==> src/rtl/as_pkg.sv <==
// Shared definitions for the accumulator controller: FSM states, operation
// codes and the signed saturation limits used when AS_ACCUM_SAT_EN is defined.
package as_pkg;

    typedef enum logic {
        IDLE   = 1'b0,
        SETTLE = 1'b1
    } state_t;

    localparam logic OP_ADD = 1'b0;
    localparam logic OP_SUB = 1'b1;

    // Largest signed value for a given width, right-aligned in 64 bits.
    function automatic logic [63:0] sat_max(input int unsigned width);
        return (64'd1 << (width - 1)) - 64'd1;
    endfunction

    // Smallest signed value (MSB only set) for a given width, right-aligned.
    function automatic logic [63:0] sat_min(input int unsigned width);
        return 64'd1 << (width - 1);
    endfunction

endpackage

==> src/rtl/as_ovf_sat.sv <==
// Signed-overflow detection for the external adder-subtractor result, plus
// optional saturation of the result. Saturation is built only when the macro
// AS_ACCUM_SAT_EN is defined; otherwise the result wraps around.
module as_ovf_sat
    import as_pkg::*;
#(
    parameter int WIDTH = 8
) (
    input  logic [WIDTH-1:0] a,
    input  logic [WIDTH-1:0] b,
    input  logic [WIDTH-1:0] sum,
    input  logic             op,
    output logic             v,
    output logic [WIDTH-1:0] result
);

    localparam int MSB = WIDTH - 1;

    // Overflow: result sign disagrees with A when the operand signs make that impossible.
    // NOTE: every signal written in always_comb is given a default first, so no path leaves it unassigned and no latch is inferred.
    always_comb begin
        v = 1'b0;
        case (op)
            OP_ADD: v = (a[MSB] == b[MSB]) && (sum[MSB] != a[MSB]);
            OP_SUB: v = (a[MSB] != b[MSB]) && (sum[MSB] != a[MSB]);
        endcase
    end

`ifdef AS_ACCUM_SAT_EN
    localparam logic [WIDTH-1:0] LIM_MAX = WIDTH'(sat_max(WIDTH));
    localparam logic [WIDTH-1:0] LIM_MIN = WIDTH'(sat_min(WIDTH));

    // Clamp towards the sign of A: overflow always runs away from A's sign.
    always_comb begin
        result = sum;
        if (v) begin
            result = a[MSB] ? LIM_MIN : LIM_MAX;
        end
    end
`else
    assign result = sum;
`endif

endmodule

==> src/rtl/as_accum_ctrl.sv <==
// Accumulator controller driving an external adder-subtractor. A request is
// accepted in IDLE; the operand is presented on b_o/cin_o with the
// accumulator on a_o, the sum is allowed SETTLE_CYC cycles to settle, then
// captured with flags and a one-cycle out_valid pulse. A clear request is
// handled directly in IDLE. Define AS_ACCUM_SAT_EN to saturate on overflow.
module as_accum_ctrl
    import as_pkg::*;
#(
    parameter int WIDTH      = 8,
    parameter int SETTLE_CYC = 1
) (
    input  logic             clk,
    input  logic             rst,
    input  logic             in_valid,
    output logic             in_ready,
    input  logic [WIDTH-1:0] in_data,
    input  logic             in_op,
    input  logic             in_clr,
    output logic [WIDTH-1:0] a_o,
    output logic [WIDTH-1:0] b_o,
    output logic             cin_o,
    input  logic [WIDTH-1:0] sum_i,
    input  logic             cout_i,
    output logic [WIDTH-1:0] acc,
    output logic             c_flag,
    output logic             v_flag,
    output logic             z_flag,
    output logic             out_valid
);

    localparam logic [3:0] CNT_INIT = 4'(SETTLE_CYC);

    state_t           r_state;
    state_t           w_state_next;
    logic [3:0]       r_cnt;
    logic             w_accept;
    logic             w_capture;
    logic [WIDTH-1:0] r_acc;
    logic [WIDTH-1:0] r_b;
    logic             r_cin;
    logic             r_c;
    logic             r_v;
    logic             r_z;
    logic             r_out_valid;
    logic             w_v;
    logic [WIDTH-1:0] w_result;

    // Overflow/saturation on the operands actually presented to the adder.
    as_ovf_sat #(
        .WIDTH (WIDTH)
    ) u_ovf_sat (
        .a      (r_acc),
        .b      (r_b),
        .sum    (sum_i),
        .op     (r_cin),
        .v      (w_v),
        .result (w_result)
    );

    // State register; reset forces IDLE immediately.
    // NOTE: sequential state uses non-blocking assignments so every register samples pre-edge values.
    always_ff @(posedge clk or posedge rst) begin
        if (rst) begin
            r_state <= IDLE;
        end else begin
            r_state <= w_state_next;
        end
    end

    // Next state, handshake and the accept/capture strobes.
    always_comb begin
        w_state_next = r_state;
        in_ready     = 1'b0;
        w_accept     = 1'b0;
        w_capture    = 1'b0;
        case (r_state)
            IDLE: begin
                in_ready = 1'b1;
                if (in_valid) begin
                    w_accept = 1'b1;
                    if (!in_clr) begin
                        w_state_next = SETTLE;
                    end
                end
            end
            SETTLE: begin
                if (r_cnt == 4'd1) begin
                    w_capture    = 1'b1;
                    w_state_next = IDLE;
                end
            end
            default: w_state_next = IDLE;
        endcase
    end

    // Operand registers, settle counter, accumulator, flags and result pulse.
    always_ff @(posedge clk or posedge rst) begin
        if (rst) begin
            r_acc       <= '0;
            r_b         <= '0;
            r_cin       <= 1'b0;
            r_cnt       <= 4'd0;
            r_c         <= 1'b0;
            r_v         <= 1'b0;
            r_z         <= 1'b1;
            r_out_valid <= 1'b0;
        end else begin
            r_out_valid <= 1'b0;
            if (r_state == SETTLE) begin
                r_cnt <= r_cnt - 4'd1;
            end
            if (w_accept && in_clr) begin
                r_acc       <= '0;
                r_c         <= 1'b0;
                r_v         <= 1'b0;
                r_z         <= 1'b1;
                r_out_valid <= 1'b1;
            end else if (w_accept) begin
                r_b   <= in_data;
                r_cin <= in_op;
                r_cnt <= CNT_INIT;
            end
            if (w_capture) begin
                r_acc       <= w_result;
                r_c         <= cout_i;
                r_v         <= w_v;
                r_z         <= (w_result == '0);
                r_out_valid <= 1'b1;
            end
        end
    end

    assign a_o       = r_acc;
    assign b_o       = r_b;
    assign cin_o     = r_cin;
    assign acc       = r_acc;
    assign c_flag    = r_c;
    assign v_flag    = r_v;
    assign z_flag    = r_z;
    assign out_valid = r_out_valid;

endmodule

==> config.mk <==
export PLATFORM = asap7
export DESIGN_NAME = as_accum_ctrl
export DESIGN_NICKNAME = d
export VERILOG_FILES = /design/src/rtl/as_pkg.sv /design/src/rtl/as_ovf_sat.sv /design/src/rtl/as_accum_ctrl.sv
export SDC_FILE = /design/constraint.sdc
export NUM_CORES = 1
export LEC_CHECK = 0
export ABC_AREA = 1
export BUFFER_PORTS_ARGS = -buffer_cell BUFx2_ASAP7_75t_R
export CORE_MARGIN = 1
export CORE_UTILIZATION = 44
export CORNER = BC
export CTS_CLUSTER_DIAMETER = 8
export CTS_CLUSTER_SIZE = 16
export DETAILED_ROUTE_END_ITERATION = 8
export GPL_ROUTABILITY_DRIVEN = 1
export PLACE_DENSITY = 0.79
export SETUP_SLACK_MARGIN = 30.0
export SYNTH_ARGS = -nofsm -noshare
export SYNTH_HDL_FRONTEND = slang
export SYNTH_SLANG_ARGS = --single-unit
==> constraint.sdc <==
# times in ps, capacitances in fF
create_clock -name clk -period 165 [get_ports clk]
set_clock_uncertainty 5 [all_clocks]
set_input_delay 33 -clock clk [delete_from_list [all_inputs] [get_ports clk]]
set_output_delay 33 -clock clk [all_outputs]
set_load 3 [all_outputs]
==> asap7_excerpts/config.mk <==
# Excerpt of asap7/config.mk
# A value set with ?= is a default, which the design's own settings replace.
export DONT_USE_CELLS          = *x1p*_ASAP7* *xp*_ASAP7*
export DONT_USE_CELLS          += SDF* ICG*
export IO_PLACER_H             ?= M4
export IO_PLACER_V             ?= M5
export PLACE_DENSITY ?= 0.60
export MIN_ROUTING_LAYER       ?= M2
export MIN_CLK_ROUTING_LAYER   ?= M4
export MAX_ROUTING_LAYER       ?= M7
==> asap7_excerpts/tech.lef <==
# Excerpt of asap7/lef/asap7_tech_1x_201209.lef
LAYER M1
  TYPE ROUTING ;
  DIRECTION VERTICAL ;
  PITCH 0.036 ;
  WIDTH 0.018 ;
END M1
LAYER M2
  TYPE ROUTING ;
  DIRECTION HORIZONTAL ;
  WIDTH 0.018 ;
  PITCH 0.045 0.036 ;
END M2
LAYER M3
  TYPE ROUTING ;
  DIRECTION VERTICAL ;
  PITCH 0.036 ;
  WIDTH 0.018 ;
END M3
LAYER M4
  TYPE ROUTING ;
  DIRECTION HORIZONTAL ;
  PITCH 0.048 ;
  WIDTH 0.024 ;
END M4
LAYER M5
  TYPE ROUTING ;
  DIRECTION VERTICAL ;
  PITCH 0.048 ;
  WIDTH 0.024 ;
END M5
LAYER M6
  TYPE ROUTING ;
  DIRECTION HORIZONTAL ;
  PITCH 0.064 ;
  WIDTH 0.032 ;
END M6
LAYER M7
  TYPE ROUTING ;
  DIRECTION VERTICAL ;
  PITCH 0.064 ;
  WIDTH 0.032 ;
  TYPE ROUTING ;
  DIRECTION VERTICAL ;
END M7
# Excerpt of asap7/lef/asap7sc7p5t_28_R_1x_220121a.lef
SITE asap7sc7p5t
  CLASS CORE ;
  SIZE 0.054 BY 0.270 ;
END asap7sc7p5t
==> asap7_excerpts/setRC.tcl <==
# Excerpt of asap7/setRC.tcl
# Resistance in kohm and capacitance in fF, per um of wire. Final timing uses extracted values instead.
set_layer_rc -layer M2 -resistance 4.62311E-02 -capacitance 1.84542E-01
set_layer_rc -layer M3 -resistance 3.63251E-02 -capacitance 1.53955E-01
set_layer_rc -layer M4 -resistance 2.03083E-02 -capacitance 1.89434E-01
set_layer_rc -layer M5 -resistance 1.93005E-02 -capacitance 1.71593E-01
set_layer_rc -layer M6 -resistance 1.18619E-02 -capacitance 1.76146E-01
set_layer_rc -layer M7 -resistance 1.25311E-02 -capacitance 1.47030E-01
set_wire_rc -signal -resistance 3.23151E-02 -capacitance 1.73323E-01
set_wire_rc -clock -resistance 5.13971E-02 -capacitance 1.44549E-01
==> asap7_excerpts/cells.lib <==
/* Excerpt of the cell library that the flow read, with its values unchanged. It holds, for a
   selection of cell families, the type with the most total area after synthesis (run 1). Some cells
   of the worst setup path after layout (run 1) are included. Some of that path's arcs have their
   delay table, with only the index points near the path's slews and loads. Of an arc's conditions,
   only those that set its delay on the path are kept. Further tables are examples, with their first
   few index points only. All files have the units and conditions of the first. Everything else is
   left out. */
/* asap7/lib/NLDM/asap7sc7p5t_INVBUF_RVT_FF_nldm_220122.lib.gz */
library (asap7sc7p5t_INVBUF_RVT_FF_nldm_211120) {
  delay_model : table_lookup;
  capacitive_load_unit (1,ff);
  leakage_power_unit : "1pW";
  time_unit : "1ps";
  voltage_unit : "1V";
  input_threshold_pct_fall : 50;
  input_threshold_pct_rise : 50;
  nom_temperature : 0;
  nom_voltage : 0.77;
  output_threshold_pct_fall : 50;
  output_threshold_pct_rise : 50;
  slew_lower_threshold_pct_fall : 10;
  slew_lower_threshold_pct_rise : 10;
  slew_upper_threshold_pct_fall : 90;
  slew_upper_threshold_pct_rise : 90;
  operating_conditions (PVT_0P77V_0C) {
    process : 1;
    temperature : 0;
    voltage : 0.77;
  }
  lu_table_template (delay_template_7x7_x1) {
    variable_1 : input_net_transition;
    variable_2 : total_output_net_capacitance;
  }
  cell (BUFx3_ASAP7_75t_R) {
    area : 0.08748;
    pin (Y) {
      direction : output;
      function : "A";
      max_capacitance : 92.16;
      timing () {
        related_pin : "A";
        timing_sense : positive_unate;
        timing_type : combinational;
        cell_fall (delay_template_7x7_x1) {
          index_1 ("10, 20, 40, 80");
          index_2 ("1.44, 2.88, 5.76");
          values ( \
            "13.7892, 15.4008, 18.1104", \
            "16.8735, 18.4813, 21.196", \
            "21.4569, 23.1935, 26.0286", \
            "27.9178, 29.7985, 32.795" \
          );
        }
      }
    }
    pin (A) {
      direction : input;
      capacitance : 0.693513;
    }
  }
  cell (INVx4_ASAP7_75t_R) {
    area : 0.08748;
    pin (Y) {
      direction : output;
      function : "!A";
      max_capacitance : 184.32;
      timing () {
        related_pin : "A";
        timing_sense : negative_unate;
        timing_type : combinational;
        cell_rise (delay_template_7x7_x1) {
          index_1 ("10, 20, 40, 80");
          index_2 ("2.88, 5.76");
          values ( \
            "6.37304, 8.66203", \
            "8.36715, 11.3592", \
            "11.0882, 15.041", \
            "14.8616, 20.26" \
          );
        }
      }
    }
    pin (A) {
      direction : input;
      capacitance : 2.5933;
    }
  }
}
/* asap7/lib/NLDM/asap7sc7p5t_OA_RVT_FF_nldm_211120.lib.gz */
library (asap7sc7p5t_OA_RVT_FF_nldm_211120) {
  lu_table_template (delay_template_7x7_x1) {
    variable_1 : input_net_transition;
    variable_2 : total_output_net_capacitance;
  }
  cell (OA21x2_ASAP7_75t_R) {
    area : 0.10206;
    pin (Y) {
      direction : output;
      function : "(A1 * B) + (A2 * B)";
      max_capacitance : 92.16;
      timing () {
        related_pin : "B";
        timing_sense : positive_unate;
        timing_type : combinational;
        when : "(A1 * !A2)";
        cell_rise (delay_template_7x7_x1) {
          index_1 ("10, 20");
          index_2 ("1.44, 2.88");
          values ( \
            "17.1387, 19.688", \
            "18.9316, 21.4773" \
          );
        }
      }
    }
    pin (A1) {
      direction : input;
      capacitance : 0.618357;
    }
    pin (A2) {
      direction : input;
      capacitance : 0.64849;
    }
    pin (B) {
      direction : input;
      capacitance : 0.636321;
    }
  }
  cell (OAI21x1_ASAP7_75t_R) {
    area : 0.11664;
    leakage_power () {
      value : 91.5746;
    }
    pin (Y) {
      direction : output;
      function : "(!A1 * !A2) + (!B)";
      max_capacitance : 46.08;
    }
    pin (A1) {
      direction : input;
      capacitance : 1.23921;
    }
    pin (A2) {
      direction : input;
      capacitance : 1.07892;
    }
    pin (B) {
      direction : input;
      capacitance : 1.37889;
    }
  }
}
/* asap7/lib/NLDM/asap7sc7p5t_SIMPLE_RVT_FF_nldm_211120.lib.gz */
library (asap7sc7p5t_SIMPLE_RVT_FF_nldm_250407) {
  power_lut_template (power_template_7x7) {
    variable_1 : input_transition_time;
    variable_2 : total_output_net_capacitance;
  }
  cell (NOR2x1_ASAP7_75t_R) {
    area : 0.08748;
    cell_leakage_power : 45.8729;
    leakage_power () {
      value : 45.8729;
    }
    pin (Y) {
      direction : output;
      function : "(!A * !B)";
      max_capacitance : 46.08;
      internal_power () {
        related_pin : "B";
        rise_power (power_template_7x7) {
          index_1 ("5, 10, 20");
          index_2 ("0.72, 1.44");
          values ( \
            "0.582777, 0.596245", \
            "0.567803, 0.578972", \
            "0.565157, 0.570824" \
          );
        }
      }
    }
    pin (A) {
      direction : input;
      capacitance : 1.08944;
    }
    pin (B) {
      direction : input;
      capacitance : 1.10419;
    }
  }
}
/* asap7/lib/NLDM/asap7sc7p5t_SEQ_RVT_FF_nldm_220123.lib */
library (asap7sc7p5t_SEQ_RVT_FF_nldm_220123) {
  lu_table_template (delay_template_7x7) {
    variable_1 : input_net_transition;
    variable_2 : total_output_net_capacitance;
  }
  power_lut_template (passive_power_template_7x1) {
    variable_1 : input_transition_time;
  }
  cell (DFFASRHQNx1_ASAP7_75t_R) {
    area : 0.37908;
    leakage_power () {
      value : 190.671;
    }
    pin (QN) {
      direction : output;
      function : "IQN";
      max_capacitance : 46.08;
      timing () {
        related_pin : "CLK";
        timing_sense : non_unate;
        timing_type : rising_edge;
        cell_fall (delay_template_7x7) {
          index_1 ("20, 40, 80");
          index_2 ("1.44, 2.88, 5.76");
          values ( \
            "44.7739, 51.0991, 60.73", \
            "48.9207, 55.2367, 64.8754", \
            "54.4289, 60.7485, 70.3828" \
          );
        }
      }
    }
    pin (CLK) {
      direction : input;
      capacitance : 0.503152;
      internal_power () {
        when : "(!D * !RESETN * !SETN * !QN)";
        rise_power (passive_power_template_7x1) {
          index_1 ("5, 10");
          values ( \
            "0.3345, 0.32966" \
          );
        }
      }
    }
    pin (D) {
      direction : input;
      capacitance : 0.623429;
    }
    pin (RESETN) {
      direction : input;
      capacitance : 0.802909;
    }
    pin (SETN) {
      direction : input;
      capacitance : 1.16446;
    }
    ff (IQN,IQNN) {
      clear : "!SETN";
      clocked_on : "CLK";
      next_state : "!D";
      preset : "!RESETN";
    }
  }
}
======== After elaboration in Yosys (flattened, before gate mapping) ========
Index checks and enable logic that the tools add are counted.
word-level totals
  register bits after elaboration ......... 26
  bits in latches ......................... 0
  memory bits (writable) .................. 0
  bits in read-only memories .............. 0
  input bits .............................. 22
  output and inout bits ................... 30
  memories kept ........................... 0
operators by class
  $add $sub $neg .......................... 1
  $mul .................................... 0
  divide/modulo/power cells ............... 0
  order comparisons ....................... 0
  equal/unequal tests ..................... 4
  shift-type cells ........................ 0
  muxes and demuxes ....................... 22
  bitwise gates (word level) .............. 3
  reduce and logical (&&, ||, !) cells .... 6
operators with widths
  operator                                                            count
  8-bit 2-to-1 mux                                                    2
  1-bit 2-to-1 mux                                                    15
  4-bit 2-to-1 mux                                                    3
  8-bit zero test                                                     1
  4-bit by 1-bit == test with 1-bit output, second input constant     1
  1-bit one-hot mux with 2 select lines                               2
  4-bit by 1-bit subtractor with 4-bit output, second input constant  1
  1-bit logical AND                                                   3
  1-bit inverter                                                      3
  1-bit inequality test                                               2
  2-bit AND reduction                                                 1
  2-bit nonzero test                                                  1
  1-bit == test                                                       1

======== Logic depth before layout (Yosys ltp) ========
Gate-level depths: netlist (run 1).
  depth after elaboration ................. 5
  mapped depth ............................ 6
  gate-level depth less buffers ........... 6

======== Hierarchy ========
A second synthesis (run 1) with hierarchy kept.
second synthesis, totals
  cell total of the unflattened synthesis .. 153
  area, all modules ....................... 21.374 um^2
by module, submodules not included
  module         instances  cells each  area each (um^2)
  as_accum_ctrl  1          136         19.814
  as_ovf_sat     1          17          1.560

======== Worst setup path before layout (run 1) ========
OpenSTA, ideal clock, no wires.
  kind .................................... register to register
  from .................................... reg r_state
  to ...................................... reg r_b[0] (netlist: b_o[0])
  setup time .............................. 14.8 ps
  arrival ................................. 137.4 ps
  data required time ...................... 145.2 ps
  path slack .............................. 7.8 ps
  stages on the path, launching flop included .. 5
  clock period less this slack ............ 157.2 ps
  cell sequence ........................... DFFASRHQNx1 -> BUFx3 -> AND3x1 -> BUFx2 -> AO21x1
on the way
  word-level cells in the longest chain between the ends .. 4
RTL lines
  what                               line                  RTL
  start: declaration                 as_accum_ctrl.sv:33   state_t r_state;
  start signal: assignment           as_accum_ctrl.sv:66   r_state <= w_state_next;
  1-bit 2-to-1 mux (*)               as_accum_ctrl.sv:76   case (r_state)
  1-bit logical AND                  as_accum_ctrl.sv:112  if (w_accept && in_clr) begin
  1-bit inverter (no line)           -
  2-bit AND reduction (no line) (*)  -
  end signal: assignment             as_accum_ctrl.sv:119  r_b <= in_data;
  end: declaration                   as_accum_ctrl.sv:39   logic [WIDTH-1:0] r_b;
Mark *: on every way between the ends. The rest lies on a longest branch, timed or not.
A chain may end at the register's enable or synchronous reset.

======== Worst setup path after layout (run 1) ========
  from .................................... reg r_state
  to ...................................... reg r_cnt[1]
on the way
  word-level cells in the longest chain between the ends .. 3
  elaborated cells between the ends (all ways) .. 5
RTL lines
  what                                                   line                                        RTL
  4-bit 2-to-1 mux or 1-bit 2-to-1 mux (tied branches)   as_accum_ctrl.sv:109, as_accum_ctrl.sv:76
  4-bit 2-to-1 mux or 1-bit logical AND (tied branches)  as_accum_ctrl.sv:118, as_accum_ctrl.sv:112
  4-bit 2-to-1 mux (*)                                   as_accum_ctrl.sv:112
  end signal: assignment                                 as_accum_ctrl.sv:110                        r_cnt <= r_cnt - 4'd1;
  end: declaration                                       as_accum_ctrl.sv:35                         logic [3:0] r_cnt;
Marked as above.

======== Use of the excerpt's cells after synthesis (run 1) ========
instances and area
  library cell                   count  total area (um^2)
  DFFASRHQNx1                    26     9.856
  NOR2x1                         23     2.012
  OAI21x1                        11     1.283
  OA21x2                         2      0.204
  BUFx3                          1      0.087
  INVx4                          1      0.087
  types not in the excerpt (16)  77     6.153
  total                          141    19.683

======== Cell delays on the worst setup path of the routed design (run 1) ========
With extracted wires. A load is pins plus wire; the timer also models wire resistance, so a delay can differ from the table's value at that load.
launch
  kind .................................... register to register
  clock arrival at the launching flip-flop .. 37.2 ps
arcs
  library cell  timing arc  edges       input wire delay (ps)  input slew (ps)  fanout  output load (fF)  cell delay (ps)
  DFFASRHQNx1   CLK->QN     rise->fall  0.0                    31.9             3       2.39              51.3
  BUFx3         A->Y        fall->fall  0.2                    24.8             3       2.86              19.5
  BUFx6f        A->Y        fall->fall  0.1                    8.7              3       3.56              13.2
  AND3x4        B->Y        fall->fall  0.4                    6.7              6       12.07             25.4
  INVx4         A->Y        fall->rise  1.1                    21.5             3       3.16              8.8
  OA21x2        B->Y        rise->rise  0.3                    10.6             1       0.82              16.1
end of the path
  arrival ................................. 173.6 ps
  data required time ...................... 185.2 ps
  path slack .............................. 11.5 ps

==> qor.yml, run 1 <==
synth_seq_cells: 26
synth_seq_area_share: 0.5007
synthTopCellsByArea: "DFFASRHQNx1 (50%), NOR2x1 (10%), OAI21x1 (6.5%)"
synth_top_area_frac: 0.5007
wl_um: 430
yosys_warnings: 1
setup_violations: 0
dieArea_um2: 75.48
num_vias: 1598
die_y_um: 8.688
synthCells: 141
hold_violations: 0
n_antenna_cell: 0
cts.sinks: 26
clk_pin_slew_ps: 32
worstPathRequired_ps: 185
worstHoldEndpoint: "a_o[1]$_DFFE_PP0P_"
worstMarginPinSlew_ps: 89.09
viasPerCell: 5.073
remaining_drc_errors: 0
slowest_delay_ps: 51
maxSlewViolCount: 0
htree_levels: 1
nNetsFinal: 290
grt_first_pass_wirelength_um: 696
grt_overflow: 0
worstPathMaxFanout: 6
worstPathCellList: "BUFx3 -> BUFx6f -> AND3x4 -> INVx4 -> OA21x2"
cts_buffer_depth: 2
track_usage: 0.07077
grt_pass1_vias: 1577
cp_slowest_cell: "DFFASRHQNx1"
syn_avg_cell_area_um2: 0.1396
cp.arrival_ps: 174
cp-start-kind: "flop"
combPwrFrac: 0.669
synth_commonest_cells: "DFFASRHQNx1 (26), INVx1 (26), NOR2x1 (23), NAND2x1 (14), OAI21x1 (11)"
portBuffers: 51
dp_hpwl_um: 275.6
endpoint_kind: "flop"
slew_headroom: 0.7216
dp.cells: 258
cp_top_family: "flip-flops"
pwr_density_cell_nw_per_um2: 54850
m4_usage: 0.03728
vdd_drop_max_mv: 10.44
drv_cap: 0
rsz0062_at_grt: "yes"
grtUsagem2: 0.1424
fin_tns_setup_ps: 0
start_util: 0.4573
hp-start: "sum_i[1]"
synth-async-reset-ratio: 1.000
final_util: 0.7476
r2r-start: "r_state$_DFF_PP0_"
cts-buffers-inserted: 3
core_um2: 43.04
rows: 24
syn_area_um2: 19.68
first_iter_violations: 41
clock_latency_ps: 37
dr.pass1.iters: 3
synth_area_leader_cell: "DFFASRHQNx1"
ys_types: 22
power_leakage_nw: 17.67
p_seq_frac: 0.261
r2r-end: "r_cnt[1]$_DFF_PP0_"
switching_power_mw: 0.7061
tritoncts: "built"
crit_type: "reg -> reg"
pin_count: 52
synthFlopType: "DFFASRHQNx1"
busiest_layer: "M3"
final_antenna_net_count: 0
critPathBufInv: 3
grt_max_degree: 15
fin_cells: 315
grt_use_m3: 0.1489
hold_class: "in -> reg"
routedWlPerCell_um: 1.365
fmax_ghz: 6.516
post-route-min-period_ps: 153.5
fp.dieW_um: 8.688
clockRootBuffer: "BUFx2"
outcome: "complete, no violations"
gp_congestion: 0.5058
post-route-period-util: 0.9302
syn_to_final_growth_pct: 63.48
drive_gt1_frac: 0.5056
pwr-share-clk: 0.070
reg2regPathDepth: 5
whs_path_depth: 3
rrSetupSlack_ps: 12
p_int_mw: 1.059
netSwitchingFraction: 0.4000
[kinds of logic after synthesis]
logic type             Yosys count  share of synthesized area
AND/OR/NAND/NOR                 49                     0.2407
buffers and inverters           39                     0.1126
flip-flops                      26                     0.5007
AO/OA/AOI/OAI                   24                     0.1274
XOR/XNOR                         2                    0.01630
other                            1                   0.002222
[per-layer routing]
layer | wire [um] | up-vias | share of wire
M1 | - | 645 | -
M2 | 147 | 839 | 0.34
M3 | 220 | 98 | 0.51
M4 | 51 | 16 | 0.12
M5 | 11 | 0 | 0.026
M6 | 0 | 0 | 0
M7 | 0 | - | 0
[through the flow]
| step | hold slack, ps | cell area [um^2] | setup WS [ps] | total power, mW |
|---|---|---|---|---|
| 5_1_grt | -0.8808 | 32.18 | 6.510 | 1.822 |
| 3_3_place_gp | 33.08 | 26.01 | 13.43 | 1.256 |
| 6_report | 2.074 | 32.18 | 11.52 | 1.765 |
| 3_5_place_dp | 33.22 | 26.01 | 11.20 | 1.263 |
| 4_1_cts | 0.1750 | 31.10 | 9.501 | 1.702 |
| 2_1_floorplan | 30.49 | 21.59 | 10.79 | 1.100 |
[flip-flops by register name, summed over array words and instances (netlist names)]
| signal | count |
|---|---|
| cin_o | 1 |
| r_cnt | 4 |
| out_valid | 1 |
| r_state | 1 |
| c_flag | 1 |
| a_o | 8 |
| v_flag | 1 |
| z_flag | 1 |
| b_o | 8 |
[worst max path at each step]
stage,from,endpoint,cells after the start
detailed placement,r_cnt[3]$_DFF_PP0_,a_o[7]$_DFFE_PP0P_,5
global route,a_o[7]$_DFFE_PP0P_,a_o[7],2
CTS,b_o[3]$_DFFE_PP0P_,b_o[3],2
floorplan,r_cnt[0]$_DFF_PP0_,a_o[7]$_DFFE_PP0P_,6
finish,r_state$_DFF_PP0_,r_cnt[1]$_DFF_PP0_,5
global placement,r_cnt[2]$_DFF_PP0_,a_o[3]$_DFFE_PP0P_,5
[worst min-delay path: stages]
cell     delay [ps]
BUFx2            12
NAND2x1           9
OAI21x1           6
[timing repair]
item,CTS,global route
resized for setup,37,2
setup buffers,31,8
endpoints found under the setup margin,56,56
gates cloned,4,0
pin swaps,6,8
hold buffers,6,4
endpoints found under the hold margin,6,4
[final cells by class]
class | instances | area (um^2)
clock buffer | 4 | 0.3937
timing repair buffer | 104 | 8.938
tie | 26 | 1.137
sequential | 26 | 9.856
tap | 48 | 1.400
inverter | 28 | 1.414
multi-input combinational | 79 | 9.040
fill | 213 | 10.86
[power groups by stage]
stage	Combinational (mW)	Sequential, mW	Clock (mW)
5_1_grt	1.22	0.466	0.132
4_1_cts	1.11	0.466	0.124
3_5_place_dp	0.752	0.511	0
2_1_floorplan	0.594	0.506	0
6_report	1.18	0.460	0.124
3_3_place_gp	0.746	0.509	0
[cells in the final DEF, fill, tap and decap left out, types with 2 or more instances in the layout]
master       netlist  routed
AND2x4             0       2
AND3x1             3       2
AND3x4             0       4
AO21x1             9       9
AOI21x1            2       2
BUFx2              9      34
BUFx3              1      68
BUFx6f             1       5
DFFASRHQNx1       26      26
INVx1             26      24
INVx4              1       3
NAND2x1           14      14
NAND2x2            2       2
NOR2x1            23      15
NOR2x2             1       9
OA21x2             2       2
OAI21x1           11      11
TIEHIx1            1      26
XOR2x2             2       2
Power figures use the tool's default switching activity.
==> run 2, diff against run 1 <==
--- a/config.mk
+++ b/config.mk
@@ -6,6 +6,7 @@
 export NUM_CORES = 1
 export LEC_CHECK = 0
 export ABC_AREA = 1
+export ABC_CLOCK_PERIOD_IN_PS = 140
 export BUFFER_PORTS_ARGS = -buffer_cell BUFx2_ASAP7_75t_R
 export CORE_MARGIN = 1
 export CORE_UTILIZATION = 44
@@ -14,7 +15,7 @@
 export CTS_CLUSTER_SIZE = 16
 export DETAILED_ROUTE_END_ITERATION = 8
 export GPL_ROUTABILITY_DRIVEN = 1
-export PLACE_DENSITY = 0.79
+export PLACE_DENSITY = 0.81
 export SETUP_SLACK_MARGIN = 30.0
 export SYNTH_ARGS = -nofsm -noshare
 export SYNTH_HDL_FRONTEND = slang
==> constraint.sdc (replaced) <==
# times in ps, capacitances in fF
create_clock -name clk -period 140 [get_ports clk]
set_clock_uncertainty 5 [all_clocks]
set_input_delay 28 -clock clk [delete_from_list [all_inputs] [get_ports clk]]
set_output_delay 28 -clock clk [all_outputs]
set_load 3 [all_outputs]
==> run 2 against run 1 <==
The flow now finishes with violations (negative setup slack). Sequential share of layout area decreased by 2.1 points. Utilization increased by 5.5 points. Sequential cell count did not move. Global-route usage up 0.67 points. Clock power about the same. Combinational power is 33% higher. Register-to-register slack worse by 25 ps. First-iteration DRC count fell by 61%. Cell count rose by 5.1%. Hold slack better by 1.2 ps. Critical path type is now reg -> out. Largest cell class is now buffers. Highest routed layer unchanged.
==> qor.yml, run 2 (synthesized netlist as in run 1, its figures left out) <==
outcome: "finished with violations"
violations: "negative setup slack"
remaining_drc_errors: 0
final_common_cell: "BUFx3"
grt_pass1_vias: 1801
dp_hpwl_um: 322.3
track_usage: 0.07743
core_um2: 43.04
dr.pass1.iters: 4
busiest_layer: "M3"
num_vias: 1687
worstPathMaxFanout: 2
dieArea_um2: 75.48
final_antenna_net_count: 0
rows: 24
hold_violations: 0
multiInputGateArea_um2: 8.675
clk_pin_slew_ps: 34
tritoncts: "built"
rsz0062_at_grt: "yes"
p_seq_frac: 0.247
dp.cells: 274
viasPerCell: 5.097
fmax_ghz: 6.470
grtUsagem2: 0.1322
switching_power_mw: 0.8912
syn_to_final_growth_pct: 75.48
fill_cells: 188
fp.dieW_um: 8.688
post-route-period-util: 1.104
rrSetupSlack_ps: -14
crit_type: "reg -> out"
route.m4.wl_um: 44
grt_use_m3: 0.1852
vdd_drop_max_mv: 11.18
fin_tns_setup_ps: -421.4
drive_gt1_frac: 0.5760
grt_overflow: 0
power_leakage_nw: 20.19
clockRootBuffer: "BUFx2"
reg2regPathDepth: 6
wl_um: 467
n_antenna_cell: 0
endpoint_kind: "primary output"
grt_max_degree: 16
maxSlewViolCount: 0
layout_setup_ws_ps: -14.56
drv_cap: 0
pwr-share-clk: 0.055
cts-buffers-inserted: 3
setup_violations: 53
fin_hold_ws_ps: 3.316
slew_headroom: 0.8148
final_util: 0.8025
routedWlPerCell_um: 1.411
pin_count: 52
m4_usage: 0.03404
clock_latency_ps: 38
gp_congestion: 0.5174
cts.sinks: 26
r2r-start: "r_cnt[0]$_DFF_PP0_"
cp.arrival_ps: 122
pre_cts_ws_ps: -10.48
worstMarginPinSlew_ps: 59.25
portBuffers: 51
grt_first_pass_wirelength_um: 756
cp-start-kind: "flop"
final_area_um2: 34.54
fin_cells: 331
netSwitchingFraction: 0.3974
dpl-instance-area_um2: 27.80
first_iter_violations: 16
r2r-end: "a_o[0]$_DFFE_PP0P_"
die_y_um: 8.688
post-route-min-period_ps: 154.6
pwr_density_cell_nw_per_um2: 64930
wl_m2_um: 149
combPwrFrac: 0.698
m3_length_um: 258
htree_levels: 1
start_util: 0.4573
final_cell_mix: "BUFx3 (58), BUFx2 (43), DFFASRHQNx1 (26), TIEHIx1 (26), BUFx6f (25)"
worstPathRequired_ps: 107
power_mw: 2.243
cts_buffer_depth: 2
nNetsFinal: 306
regArea_um2: 9.856
p_int_mw: 1.351
hold_class: "in -> async"
run 2: cell count changes in the layout (fill, tap and decap cells not counted), sizes merged:
cell / before / now
BUF: 108 / 126
AND3: 6 / 3
INV: 28 / 29
run 2: worst max-delay path by stage:
stage / from / to / slack, ps
global route: r_cnt[0]$_DFF_PP0_ / a_o[2]$_DFFE_PP0P_ / -20
CTS: cin_o$_DFFE_PP0P_ / cin_o / -15
finish: cin_o$_DFFE_PP0P_ / cin_o / -15
detailed placement: r_cnt[0]$_DFF_PP0_ / v_flag$_DFFE_PP0P_ / -10
global placement: r_cnt[0]$_DFF_PP0_ / v_flag$_DFFE_PP0P_ / -7
floorplan: r_cnt[0]$_DFF_PP0_ / a_o[7]$_DFFE_PP0P_ / -14
run 2: worst max-delay path, cell delays in order (launching register included):
cell and delay, ps:
DFFASRHQNx1 48, BUFx3 18, INVx2 5, BUFx6f 12
run 2: power by group through the flow:
stage | Sequential, mW | Combinational (mW) | Clock (mW)
3_5_place_dp | 0.593 | 1.04 | 0
2_1_floorplan | 0.604 | 0.703 | 0
5_1_grt | 0.562 | 1.62 | 0.129
6_report | 0.555 | 1.57 | 0.122
4_1_cts | 0.557 | 1.48 | 0.125
3_3_place_gp | 0.590 | 1.02 | 0
run 2: final cells by class:
cell class,instances,area share
Timing Repair Buffer,123,0.3369
Tie cell,26,0.03293
Clock buffer,3,0.006332
Clock inverter,1,0.002111
Tap cell,48,0.04052
Multi-Input combinational cell,76,0.2512
Sequential cell,26,0.2854
Inverter,28,0.04474
run 2: per-layer routing:
layer | share of wire | vias up
M4 | 0.094 | 23
M7 | 0 | -
M5 | 0.032 | 0
M3 | 0.55 | 76
M1 | - | 670
M2 | 0.32 | 918
M6 | 0 | 0
run 2: timing repair:
| action | in CTS | in global routing |
|---|---|---|
| setup buffers | 24 | 9 |
| hold buffers | 19 | 0 |
| hold endpoints to repair | 25 | 0 |
| endpoints found under the setup margin | 56 | 56 |
| pin swaps | 8 | 2 |
| gates resized for setup | 54 | 2 |
| cloned | 1 | 0 |
==> run 3, diff against run 2 <==
--- a/config.mk
+++ b/config.mk
@@ -6,16 +6,17 @@
 export NUM_CORES = 1
 export LEC_CHECK = 0
 export ABC_AREA = 1
-export ABC_CLOCK_PERIOD_IN_PS = 140
+export ABC_CLOCK_PERIOD_IN_PS = 197
 export BUFFER_PORTS_ARGS = -buffer_cell BUFx2_ASAP7_75t_R
 export CORE_MARGIN = 1
 export CORE_UTILIZATION = 44
 export CORNER = BC
+export CTS_BUF_LIST = BUFx4_ASAP7_75t_R
 export CTS_CLUSTER_DIAMETER = 8
 export CTS_CLUSTER_SIZE = 16
 export DETAILED_ROUTE_END_ITERATION = 8
 export GPL_ROUTABILITY_DRIVEN = 1
-export PLACE_DENSITY = 0.81
+export PLACE_DENSITY = 0.79
 export SETUP_SLACK_MARGIN = 30.0
 export SYNTH_ARGS = -nofsm -noshare
 export SYNTH_HDL_FRONTEND = slang
==> constraint.sdc (replaced) <==
# times in ps, capacitances in fF
create_clock -name clk -period 197 [get_ports clk]
set_clock_uncertainty 5 [all_clocks]
set_input_delay 39.4 -clock clk [delete_from_list [all_inputs] [get_ports clk]]
set_output_delay 39.4 -clock clk [all_outputs]
set_load 3 [all_outputs]
==> run 3 against run 2 <==
The run now ends clean. Cell count shrank 16%. Global-route usage shrank 2.0 points. Utilization shrank 17 points. Combinational power shrank 55%. Setup slack gained 46 ps. Via count shrank 20%. Critical path type is now reg -> reg. Critical endpoint is now c_flag$_DFFE_PP0P_. Largest cell class is now registers.
==> qor.yml, run 3 (synthesized netlist as in run 1, its figures left out) <==
syn_to_final_growth_pct: 38.67
crit_type: "reg -> reg"
cp.arrival_ps: 189
dieArea_um2: 75.48
fp.dieW_um: 8.688
reg2regPathDepth: 7
htree_levels: 1
viasPerCell: 4.899
pwr-share-clk: 0.084
hold_violations: 0
n_antenna_cell: 0
final_common_cell: "BUFx2"
r2r-start: "r_cnt[0]$_DFF_PP0_"
hold_buffers: 0
pin_count: 52
drv_cap: 0
final_util: 0.6341
final_area_um2: 27.29
core_um2: 43.04
fmax_ghz: 6.024
whs_path_depth: 2
gp_congestion: 0.5017
p_seq_frac: 0.335
hp-start: "in_data[3]"
final_cell_mix: "BUFx2 (50), INVx1 (26), DFFASRHQNx1 (26), TIEHIx1 (26), NOR2x1 (23)"
rsz0062_at_grt: "yes"
netSwitchingFraction: 0.4246
outcome: "complete, no violations"
slew_headroom: 0.8079
worstMarginPinSlew_ps: 61.48
worstPathRequired_ps: 220
hold_class: "in -> reg"
r2r-end: "c_flag$_DFFE_PP0P_"
rows: 24
grt_overflow: 0
clockRootBuffer: "BUFx4"
grt_pass1_vias: 1282
combPwrFrac: 0.581
die_y_um: 8.688
nNetsFinal: 252
tritoncts: "built"
layout_setup_ws_ps: 31.00
rrSetupSlack_ps: 31
p_int_mw: 0.6960
post-route-min-period_ps: 166.0
maxSlewViolCount: 0
pre_cts_ws_ps: 34.70
track_usage: 0.05756
first_iter_violations: 35
cts_buffer_depth: 2
cts.sinks: 26
setup_violations: 0
start_util: 0.4573
switching_power_mw: 0.5136
clk_pin_slew_ps: 21
clock_latency_ps: 41
dpl-instance-area_um2: 25.38
grt_max_degree: 18
num_vias: 1357
worstPathMaxFanout: 5
endpoint_kind: "flop"
wl_um: 344
fin_hold_ws_ps: 2.930
remaining_drc_errors: 0
pwr_density_cell_nw_per_um2: 44320
routedWlPerCell_um: 1.242
power_leakage_nw: 12.99
cp-start-kind: "flop"
drive_gt1_frac: 0.3843
cts-buffers-inserted: 3
fin_tns_setup_ps: 0
dp_hpwl_um: 272.3
grt_first_pass_wirelength_um: 557
dr.pass1.iters: 2
portBuffers: 51
vdd_drop_max_mv: 6.804
final_antenna_net_count: 0
worstHoldEndpoint: "b_o[3]$_DFFE_PP0P_"
post-route-period-util: 0.8426
==> run 3: worst max-delay path, stage by stage (launching register included) <==
cell and delay, ps:
DFFASRHQNx1 60, INVx4 9, NAND2x2 15, NOR2x2 11, AOI21x1 17, BUFx6f 18, INVx6 6, OAI21x1 9
==> run 3: power by group through the flow <==
stage	sequential (mW)	clock [mW]	combinational, mW
floorplan	0.412	0	0.469
global placement	0.421	0	0.592
detailed placement	0.421	0	0.598
CTS	0.410	0.103	0.616
global route	0.411	0.108	0.735
finish	0.405	0.101	0.703
==> run 3: what timing repair did <==
action | in CTS | in global routing
resized for setup | 0 | 5
cloned | 0 | 1
pin swaps | 0 | 2
hold endpoints to repair | 0 | 0
setup endpoints to repair | 3 | 17
setup buffers | 2 | 13
==> run 3: layout make-up <==
| type | count | area, um^2 |
|---|---|---|
| Clock buffer | 3 | 0.3062 |
| Timing Repair inverter | 1 | 0.05832 |
| Clock inverter | 1 | 0.07290 |
| Multi-Input combinational cell | 75 | 7.582 |
| Inverter | 28 | 1.341 |
| Fill cell | 230 | 15.75 |
| Timing Repair Buffer | 69 | 5.540 |
| Sequential cell | 26 | 9.856 |
| Tap cell | 48 | 1.400 |
| Tie cell | 26 | 1.137 |
==> run 3: how the worst max path moves through the flow <==
stage	from	end	cells past startpoint
floorplan	r_state$_DFF_PP0_	b_o[0]$_DFFE_PP0P_	4
global placement	r_cnt[0]$_DFF_PP0_	a_o[6]$_DFFE_PP0P_	6
detailed placement	r_cnt[0]$_DFF_PP0_	a_o[6]$_DFFE_PP0P_	6
CTS	r_state$_DFF_PP0_	in_ready	2
global route	r_state$_DFF_PP0_	in_ready	2
finish	r_cnt[0]$_DFF_PP0_	c_flag$_DFFE_PP0P_	7
==> run 3: metal layers <==
layer  track usage  vias up  wire length [um]
M2          0.1313      700               141
M6               0        0                 0
M3          0.1005       77               152
M1               -      561                 -
M7               0        -                 0
M4         0.02701       19                34
M5         0.02658        0                16
==> run 3: through the flow <==
stage / cells / power, mW
2_1_floorplan: 166 / 0.8812
3_3_place_gp: 257 / 1.013
3_5_place_dp: 257 / 1.018
4_1_cts: 263 / 1.128
5_1_grt: 277 / 1.255
6_report: 277 / 1.210
